===== src/rtl/universal_register.sv =====
// Multi-mode WIDTH-bit register: hold, load, shift, rotate, increment and decrement,
// with a registered carry/shift-out bit and a combinational zero flag.
module universal_register #(
  parameter int unsigned WIDTH       = 8,
  parameter logic [31:0] RESET_VALUE = 32'h0000_0000,
  parameter logic [31:0] SET_VALUE   = 32'hFFFF_FFFF
) (
  input  logic             CLK,
  input  logic             Reset,
  input  logic             Set,
  input  logic             En,
  input  logic [2:0]       Mode,
  input  logic [WIDTH-1:0] D,
  input  logic             SinL,
  input  logic             SinR,
  output logic [WIDTH-1:0] Q,
  output logic             Cout,
  output logic             Zero
);

  localparam logic [2:0] MODE_HOLD = 3'b000;
  localparam logic [2:0] MODE_LOAD = 3'b001;
  localparam logic [2:0] MODE_SHL  = 3'b010;
  localparam logic [2:0] MODE_SHR  = 3'b011;
  localparam logic [2:0] MODE_ROL  = 3'b100;
  localparam logic [2:0] MODE_ROR  = 3'b101;
  localparam logic [2:0] MODE_INC  = 3'b110;
  localparam logic [2:0] MODE_DEC  = 3'b111;

  localparam logic [WIDTH-1:0] RST_VAL = RESET_VALUE[WIDTH-1:0];
  localparam logic [WIDTH-1:0] SET_VAL = SET_VALUE[WIDTH-1:0];

  logic [WIDTH-1:0] r_q;
  logic             r_cout;
  logic [WIDTH-1:0] w_q_next;
  logic             w_cout_next;
  logic [WIDTH:0]   w_sum;
  logic [WIDTH:0]   w_diff;

  // Top bit of the (WIDTH+1)-bit result is the carry out of INC or the borrow out of DEC.
  assign w_sum  = {1'b0, r_q} + {{WIDTH{1'b0}}, 1'b1};
  assign w_diff = {1'b0, r_q} - {{WIDTH{1'b0}}, 1'b1};

  always_comb begin
    w_q_next    = r_q;
    w_cout_next = r_cout;
    case (Mode)
      MODE_HOLD: begin
        w_q_next    = r_q;
        w_cout_next = r_cout;
      end
      MODE_LOAD: begin
        w_q_next    = D;
        w_cout_next = 1'b0;
      end
      MODE_SHL: begin
        w_q_next    = {r_q[WIDTH-2:0], SinL};
        w_cout_next = r_q[WIDTH-1];
      end
      MODE_SHR: begin
        w_q_next    = {SinR, r_q[WIDTH-1:1]};
        w_cout_next = r_q[0];
      end
      MODE_ROL: begin
        w_q_next    = {r_q[WIDTH-2:0], r_q[WIDTH-1]};
        w_cout_next = r_q[WIDTH-1];
      end
      MODE_ROR: begin
        w_q_next    = {r_q[0], r_q[WIDTH-1:1]};
        w_cout_next = r_q[0];
      end
      MODE_INC: begin
        w_q_next    = w_sum[WIDTH-1:0];
        w_cout_next = w_sum[WIDTH];
      end
      MODE_DEC: begin
        w_q_next    = w_diff[WIDTH-1:0];
        w_cout_next = w_diff[WIDTH];
      end
      default: begin
        w_q_next    = r_q;
        w_cout_next = r_cout;
      end
    endcase
  end

  always_ff @(posedge CLK or posedge Reset) begin
    if (Reset) begin
      r_q    <= RST_VAL;
      r_cout <= 1'b0;
    end else if (Set) begin
      r_q    <= SET_VAL;
      r_cout <= 1'b0;
    end else if (En) begin
      r_q    <= w_q_next;
      r_cout <= w_cout_next;
    end
  end

  assign Q    = r_q;
  assign Cout = r_cout;
  assign Zero = ~|r_q;

endmodule

===== config.mk =====
export PLATFORM = asap7
export DESIGN_NAME = universal_register
export DESIGN_NICKNAME = d
export VERILOG_FILES = /design/src/rtl/universal_register.sv
export SDC_FILE = /design/constraint.sdc
export NUM_CORES = 1
export LEC_CHECK = 0
export ABC_CLOCK_PERIOD_IN_PS = 380
export BUFFER_PORTS_ARGS = -buffer_cell BUFx2_ASAP7_75t_R
export CORE_MARGIN = 0.5
export CORE_UTILIZATION = 47
export CORNER = TC
export CTS_CLUSTER_DIAMETER = 8
export DETAILED_ROUTE_END_ITERATION = 7
export GPL_TIMING_DRIVEN = 1
export PLACE_DENSITY = 0.81
export SYNTH_ARGS = -nofsm -noshare
export SYNTH_HDL_FRONTEND = slang
export SYNTH_SLANG_ARGS = --single-unit
export TNS_END_PERCENT = 5

===== constraint.sdc =====
# times in ps, capacitances in fF
create_clock -name CLK -period 380 [get_ports CLK]
set_clock_uncertainty 5 [all_clocks]
set_input_delay 38 -clock CLK [delete_from_list [all_inputs] [get_ports CLK]]
set_output_delay 38 -clock CLK [all_outputs]
set_load 1 [all_outputs]

==> results of run 1 <==
[layer usage]
layer | vias up | routed length, um | GRT usage (%) | share of wire [%]
M1 | 570 | - | - | -
M2 | 811 | 131 | 24.25 | 35
M3 | 142 | 197 | 20.48 | 52
M4 | 19 | 40 | 2.899 | 11
M5 | 0 | 7 | 1.541 | 1.9
M6 | 0 | 0 | 0 | 0
M7 | - | 0 | 0 | 0
[synthesized netlist by cell type, types with 4 or more instances]
| cell | n |
|---|---|
| AND2x2 | 11 |
| AND3x1 | 9 |
| AO21x1 | 12 |
| AO221x1 | 4 |
| BUFx2 | 6 |
| DFFASRHQNx1 | 9 |
| INVx1 | 19 |
| NAND2x1 | 12 |
| NOR2x1 | 6 |
| OA211x2 | 9 |
| OR3x1 | 4 |
| OR4x1 | 5 |
| XNOR2x2 | 5 |
[worst max-delay path: stages, from the launching register on]
cell         delay, ps
DFFASRHQNx1         94
OR4x1               59
OR4x1               51
XNOR2x2             34
NAND2x1              8
OA211x2             40
AOI21x1             13
[worst paths after layout]
kind | cells after the start | startpoint | slack [ps] | endpoint
max | 6 | Q[3] | 59 | Q[7]
min | 2 | Reset | 8 | Q[7]
max reg2reg | 6 | Q[3] | 59 | Q[7]
min reg2reg | 1 | Cout | 61 | Cout
max in group asynchronous | 2 | Reset | 341 | Q[4]
min in group CLK | 2 | Set | 12 | Cout
[placed cells by master (no fill, tap or decap), drive strengths merged, types with 3 or more instances in the layout]
| cell type | instances |
|---|---|
| DFFASRHQN | 9 |
| AND2 | 11 |
| OA21 | 3 |
| OA211 | 9 |
| OAI21 | 3 |
| AO32 | 3 |
| NOR2 | 6 |
| NAND2 | 12 |
| AND3 | 9 |
| OR3 | 4 |
| AO21 | 12 |
| XNOR2 | 5 |
| AOI21 | 3 |
| AO221 | 4 |
| TIEHI | 9 |
| INV | 19 |
| BUF | 32 |
| OR4 | 5 |
[flip-flops by register name, indices dropped and copies added (netlist names)]
signal  cells
Cout        1
Q           8
[area by class of cell]
class	count	area, um2
inverters	19	0.8311
multi-input cells	106	11.68
well taps	44	1.283
repair buffers	28	2.070
clock buffers	4	0.2916
tie cells	9	0.3937
flip-flops and latches	9	3.412
fillers	210	15.32
[metrics by stage]
stage	hold slack (ps)	total power [mW]	utilization, %	instances	instance area, um2
after detailed placement	54.46	0.08549	55.74	215	19.67
final	7.560	0.1064	56.57	219	19.96
after CTS	8.630	0.1059	56.57	219	19.96
after global routing	10.11	0.1100	56.57	219	19.96
after global placement	53.41	0.08491	55.74	215	19.67
after floorplan	30.59	0.07741	-	153	17.25
[cells by family (layout without fill, tap and decap cells)]
| logic type | count (synthesis) | after routing | share of synthesized area (%) |
|---|---|---|---|
| AND/OR/NAND/NOR | 54 | 54 | 30.72 |
| AO/OA/AOI/OAI | 45 | 45 | 31.75 |
| XOR/XNOR | 7 | 7 | 6.644 |
| buffers and inverters | 29 | 51 | 10.44 |
| flip-flops | 9 | 9 | 20.19 |
| other | 1 | 9 | 0.2588 |
[where the power goes]
part | internal [mW] | switching, mW
clock | 0.0106 | 0.0103
combinational | 0.0267 | 0.0259
sequential | 0.0278 | 0.00509
total | 0.0651 | 0.0413
==> results.cfg, run 1 <==
[drt]
postRouteAntennaNets = 0
drtPass1Iterations = 2
avgRoutedWirePerCell_um = 1.721
drt_wl_total_um = 377
post-route-drc-count = 0
via_per_inst = 7.041
vias = 1542
first_iter_violations = 67

[hold_path]
hold_class = primary input to asynchronous set/reset pin

[die]
dieArea_um2 = 48.94
die_h_um = 6.996
rows = 22
die_width_um = 6.996
ios = 27
start_util_pct = 47.89
coreArea_um2 = 35.28

[synthesis]
synth.distinct_cells = 34
yosys_warnings = 1
async_flop_share_pct = 100.0
synth_top_area_share_pct = 20.19
synth_area_um2 = 16.90
synth_top_cell_by_area = DFFASRHQNx1
syn_avg_cell_area_um2 = 0.1165
ys_top_cells_by_area = DFFASRHQNx1 (20%), AO21x1 (6.2%), NAND2x1 (6.2%)
syn_inst = 145
yosysSeqAreaShare_pct = 20.19
synth_top_flop_cell = DFFASRHQNx1
synth-seq-cells = 9

[placement]
port_buffers = 26
pre_cts_ws_ps = 57.34
gp_congestion = 0.5039
dp_hpwl_um = 296.7

[cts]
cts_resized = 0
clockRootBuffer = BUFx2
cts_hold_buf = 0
clk_latency_ps = 40
h-tree-depth = 1
cts_setup_buffers = 0
numCtsBuffers = 3
tritoncts = done
cts.reportedPaths.clkPinSlew_ps = 20
cts_buffer_depth = 2
clkSinkCount = 9

[sta]
min_period_ps = 320.5
setup_ws_ps = 59.46
final-hold-violation-count = 0
tightest_slew_ps = 89.68
finalCritPeriodShare_pct = 84.35
rsz0062_at_grt = false
final.setup.tns_ps = 0
slew_viol_final = 0
max-slew-margin-rel_pct = 71.98
finalSetupViolations = 0
fmax_ghz = 3.120

[grt]
grt_usage_pct = 10.16
grt_pass1_wl_um = 642
grt_pass1_vias = 1428
overflow = 0
grt_max_degree = 23

[power_and_ir_drop]
p_leak_nw = 14.65
p_per_area_nw_per_um2 = 5331
ir_drop_v = 0.001998

[worst_setup_path]
crit_fanout = 10
critPathKind = register to register
worstPathArrival_ps = 339
cp.required_ps = 399
end_kind = register
critPathLaunchType = register

[run_status]
status = finished, final reports clean

[cells_and_area]
drive_above_1_share_pct = 38.86
areaGrowthSynthToFinish_pct = 18.12
insertedDiodeCount = 0
nNetsFinal = 193

[flow_run]
maxCapViolCount = 0
Note: power is estimated with default switching activity, not from simulation.
==> inputs of run 2 (changes only) <==
--- a/config.mk
+++ b/config.mk
@@ -5,7 +5,7 @@
 export SDC_FILE = /design/constraint.sdc
 export NUM_CORES = 1
 export LEC_CHECK = 0
-export ABC_CLOCK_PERIOD_IN_PS = 380
+export ABC_CLOCK_PERIOD_IN_PS = 290
 export BUFFER_PORTS_ARGS = -buffer_cell BUFx2_ASAP7_75t_R
 export CORE_MARGIN = 0.5
 export CORE_UTILIZATION = 47
@@ -13,7 +13,7 @@
 export CTS_CLUSTER_DIAMETER = 8
 export DETAILED_ROUTE_END_ITERATION = 7
 export GPL_TIMING_DRIVEN = 1
-export PLACE_DENSITY = 0.81
+export PLACE_DENSITY = 0.84
 export SYNTH_ARGS = -nofsm -noshare
 export SYNTH_HDL_FRONTEND = slang
 export SYNTH_SLANG_ARGS = --single-unit
==> constraint.sdc (replaced) <==
# times in ps, capacitances in fF
create_clock -name CLK -period 290 [get_ports CLK]
set_clock_uncertainty 5 [all_clocks]
set_input_delay 29 -clock CLK [delete_from_list [all_inputs] [get_ports CLK]]
set_output_delay 29 -clock CLK [all_outputs]
set_load 1 [all_outputs]
==> results.cfg, run 2 (same netlist as run 1, synthesis figures left out) <==
[power_and_ir_drop]
clkPwrFrac_pct = 18.1
p_leak_nw = 16.63
ir_drop_v = 0.001655
p_per_area_nw_per_um2 = 6906
p_comb_share_pct = 54.3
seq_power_share_pct = 27.7
internal-power_uw = 91.25
p_sw_share_pct = 37.57
p_sw_uw = 54.93

[worst_setup_path]
crit_fanout = 3
worstPathArrival_ps = 296
end_kind = register
critPathKind = register to register
cp.required_ps = 306
critPathLaunchType = register

[sta]
final-hold-violation-count = 0
finalCritPeriodShare_pct = 96.45
min_period_ps = 279.7
rsz0062_at_grt = false
fmax_ghz = 3.575
tightest_slew_ps = 85.32
slew_viol_final = 0
max-slew-margin-rel_pct = 73.34
hold_slack_ps = 4.317
finalSetupViolations = 0

[grt]
overflow = 0
grt_usage_pct = 10.48
grt_pass1_wl_um = 648
grt_max_degree = 12
grt_pass1_vias = 1448

[drt]
postRouteAntennaNets = 0
avgRoutedWirePerCell_um = 1.687
drt_wl_total_um = 393
route.m4.wl_um = 43
wl_m3_um = 204
wl_m2_um = 132
drtPass1Iterations = 4
post-route-drc-count = 0
via_per_inst = 6.721
first_iter_violations = 29
vias = 1566

[run_status]
status = finished, final reports clean

[die]
die_width_um = 6.996
rows = 22
dieArea_um2 = 48.94
die_h_um = 6.996
ios = 27
coreArea_um2 = 35.28
start_util_pct = 47.89

[cells_and_area]
final_cell_area_um2 = 21.17
nNetsFinal = 207
multi_input_area_um2 = 11.68
insertedDiodeCount = 0
mostFrequentLayoutCells = BUFx2 (31), INVx1 (19), BUFx3 (15)
final_common_cell = BUFx2
drive_above_1_share_pct = 43.39
largest_reg_flops = 8
seq_area_um2 = 3.412
fillers = 192
stdcell_count = 233
areaGrowthSynthToFinish_pct = 25.28

[placement]
dp_hpwl_um = 319.7
place_area_um2 = 20.81
port_buffers = 26
dp_cells = 228
gp_congestion = 0.5167

[cts]
clockRootBuffer = BUFx2
clk_latency_ps = 39
h-tree-depth = 1
tritoncts = done
cts_resized = 0
cts_buffer_depth = 2
numCtsBuffers = 3
cts_hold_buf = 1
clkSinkCount = 9
cts.reportedPaths.clkPinSlew_ps = 17
cts_setup_buffers = 0

[flow_run]
maxCapViolCount = 0

[hold_path]
hold_class = primary input to register
[run 2: power by group through the flow]
stage | clock, mW | combinational (mW) | sequential [mW]
floorplan | 0 | 0.0619 | 0.0395
global placement | 0 | 0.0774 | 0.0409
detailed placement | 0 | 0.0782 | 0.0413
CTS | 0.0268 | 0.0787 | 0.0405
global route | 0.0279 | 0.0823 | 0.0408
finish | 0.0264 | 0.0793 | 0.0405
[run 2: worst max-delay path, stage by stage, from the launching register on]
cell         delay (ps)
DFFASRHQNx1          70
OR4x1                49
OR4x1                47
XNOR2x2              34
NAND2x1               8
OA211x2              36
AOI21x1              13
[run 2: through the flow]
| stage | setup WS (ps) | setup TNS [ps] | utilization [%] | total power [mW] |
|---|---|---|---|---|
| 4_1_cts | 10.83 | 0 | 60.00 | 0.1460 |
| 2_1_floorplan | -6.085 | -6.085 | - | 0.1014 |
| 3_3_place_gp | 15.09 | 0 | 58.97 | 0.1183 |
| 3_5_place_dp | 7.802 | 0 | 58.97 | 0.1195 |
| 6_report | 10.28 | 0 | 60.00 | 0.1462 |
| 5_1_grt | 4.842 | 0 | 60.00 | 0.1510 |
[run 2: metal layers]
metal,part of all wire (%),GRT usage [%],up-vias
M5,3.3,3.445,0
M1,-,-,598
M4,11,1.705,20
M2,34,23.14,823
M7,0,0,-
M6,0,0,0
M3,52,22.41,125
[run 2: worst paths after layout]
check	start	to	slack, ps	cells after the start
hold / removal	Set	Cout	4	2
setup / recovery	Q[2]	Q[7]	10	6
hold reg to reg	Cout	Cout	64	1
min in group asynchronous	Reset	Cout	15	3
max in group asynchronous	Reset	Q[2]	246	3
setup reg to reg	Q[2]	Q[7]	10	6
[run 2: final cells by class]
class	count	share of cell area [%]
clock buffer	4	1.377
inverter	19	3.926
multi-input combinational	106	55.17
sequential	9	16.12
tap	44	6.061
tie	9	1.860
timing repair buffer	42	15.50
==> inputs of run 3 (changes only) <==
--- a/config.mk
+++ b/config.mk
@@ -5,7 +5,7 @@
 export SDC_FILE = /design/constraint.sdc
 export NUM_CORES = 1
 export LEC_CHECK = 0
-export ABC_CLOCK_PERIOD_IN_PS = 290
+export ABC_CLOCK_PERIOD_IN_PS = 250
 export BUFFER_PORTS_ARGS = -buffer_cell BUFx2_ASAP7_75t_R
 export CORE_MARGIN = 0.5
 export CORE_UTILIZATION = 47
==> constraint.sdc (replaced) <==
# times in ps, capacitances in fF
create_clock -name CLK -period 250 [get_ports CLK]
set_clock_uncertainty 5 [all_clocks]
set_input_delay 25 -clock CLK [delete_from_list [all_inputs] [get_ports CLK]]
set_output_delay 25 -clock CLK [all_outputs]
set_load 1 [all_outputs]
==> results.cfg, run 3 (same netlist as run 1, synthesis figures left out) <==
[worst_setup_path]
cp-startpoint = Q[1]
crit_chain = OR4x1, OR4x1, XNOR2x2, NAND2x1, OA211x2, AOI21x1
cp_slowest_stage_delay_ps = 69
r2r_setup_slack_ps = -30
slowest_stage = DFFASRHQNx1
critPathLaunchType = register
r2r_cells = 6
timing.rr.end = Q[7]
crit_fanout = 3
r2r_start = Q[1]
end_kind = register
critPathKind = register to register
cpMostUsedCell = OR4x1
cp.required_ps = 266
worstPathArrival_ps = 296

[grt]
grtUsagem3_pct = 24.55
grt_pass1_vias = 1519
m2_usage_pct = 22.88
use_m4_pct = 1.705
grt_max_degree = 22
grt_usage_pct = 10.65
grt_pass1_wl_um = 670
busiest_layer = M3
overflow = 0

[drt]
wl_m2_um = 135
drt_wl_total_um = 406
first_iter_violations = 45
via_per_inst = 6.458
drtPass1Iterations = 2
route.m4.wl_um = 40
vias = 1608
post-route-drc-count = 0
postRouteAntennaNets = 0
avgRoutedWirePerCell_um = 1.631
wl_m3_um = 221

[cells_and_area]
multi_input_area_um2 = 11.68
final_common_cell = BUFx2
largest_reg_flops = 8
areaGrowthSynthToFinish_pct = 34.51
post-route-util_pct = 64.42
seq_area_um2 = 3.412
final_cell_area_um2 = 22.73
mostFrequentLayoutCells = BUFx2 (32), BUFx3 (27), INVx1 (19)
stdcell_count = 249
nNetsFinal = 223
drive_above_1_share_pct = 47.80
fillers = 188
insertedDiodeCount = 0

[die]
start_util_pct = 47.89
dieArea_um2 = 48.94
die_h_um = 6.996
ios = 27
coreArea_um2 = 35.28
rows = 22
die_width_um = 6.996

[cts]
tritoncts = done
cts.reportedPaths.clkPinSlew_ps = 18
numCtsBuffers = 3
cts_buffer_depth = 2
clk_latency_ps = 38
h-tree-depth = 1
clkSinkCount = 9
clockRootBuffer = BUFx2

[power_and_ir_drop]
p_leak_nw = 19.24
ir_drop_v = 0.002070
p_per_area_nw_per_um2 = 7835
p_total_uw = 178.1

[placement]
gp_congestion = 0.5034
port_buffers = 26
dp_cells = 242
place_area_um2 = 22.15
dp_hpwl_um = 338.7

[sta]
min_period_ps = 280.1
rsz0062_at_grt = true
max-slew-margin-rel_pct = 76.25
finalSetupViolations = 6
final.setup.tns_ps = -121.7
setup_ws_ps = -30.10
tightest_slew_ps = 75.99
slew_viol_final = 0
finalCritPeriodShare_pct = 112.0
fmax_ghz = 3.570
final-hold-violation-count = 0

[hold_path]
hold_class = primary input to asynchronous set/reset pin

[run_status]
failed_checks = setup timing
status = finished, violations left

[flow_run]
maxCapViolCount = 0
-- run 3: worst max-delay path by stage --
stage	to	slack, ps	cells after the start
floorplan	Q[7]	-46	7
global placement	Q[7]	-23	6
detailed placement	Q[7]	-33	6
CTS	Q[7]	-29	6
global route	Q[7]	-37	6
finish	Q[7]	-30	6
-- run 3: area by class of cell --
class	instances	area share (%)
Multi-Input combinational cell	106	51.38
Timing Repair Buffer	58	21.30
Sequential cell	9	15.01
Tap cell	44	5.645
Inverter	19	3.656
Tie cell	9	1.732
Clock buffer	4	1.283
-- run 3: timing repair --
| action | 4_1_cts | 5_1_grt |
|---|---|---|
| pin swaps | 3 | 1 |
| resized for setup | 2 | 0 |
| hold buffers | 2 | 0 |
| setup buffers | 1 | 0 |
| setup endpoints to repair | 6 | 8 |
| cloned | 0 | 0 |
| hold endpoints to repair | 10 | 0 |
-- run 3: per-stage QoR --
stage,hold WS [ps],setup WS [ps]
after CTS,12.65,-29.47
after global placement,37.53,-22.90
after floorplan,17.59,-46.08
after detailed placement,39.57,-32.88
after global routing,13.27,-36.53
final,12.42,-30.10
-- run 3: critical path: cells and delay by family, from the launching register on --
kind,cells,cell delay [ps]
flip-flops,1,69
XOR/XNOR,1,34
AND/OR/NAND/NOR,3,105
AO/OA/AOI/OAI,2,49
-- run 3: report_power, final --
part | internal [mW] | leakage [nW] | switching, mW
registers | 0.0423 | 1.77 | 0.00388
logic | 0.0541 | 17.2 | 0.0469
clock network | 0.0162 | 0.273 | 0.0147
-- run 3: layer usage --
layer	share of wire (%)	vias up
M3	54	109
M5	2.0	0
M1	-	630
M7	0	-
M6	0	0
M4	9.9	17
M2	33	852
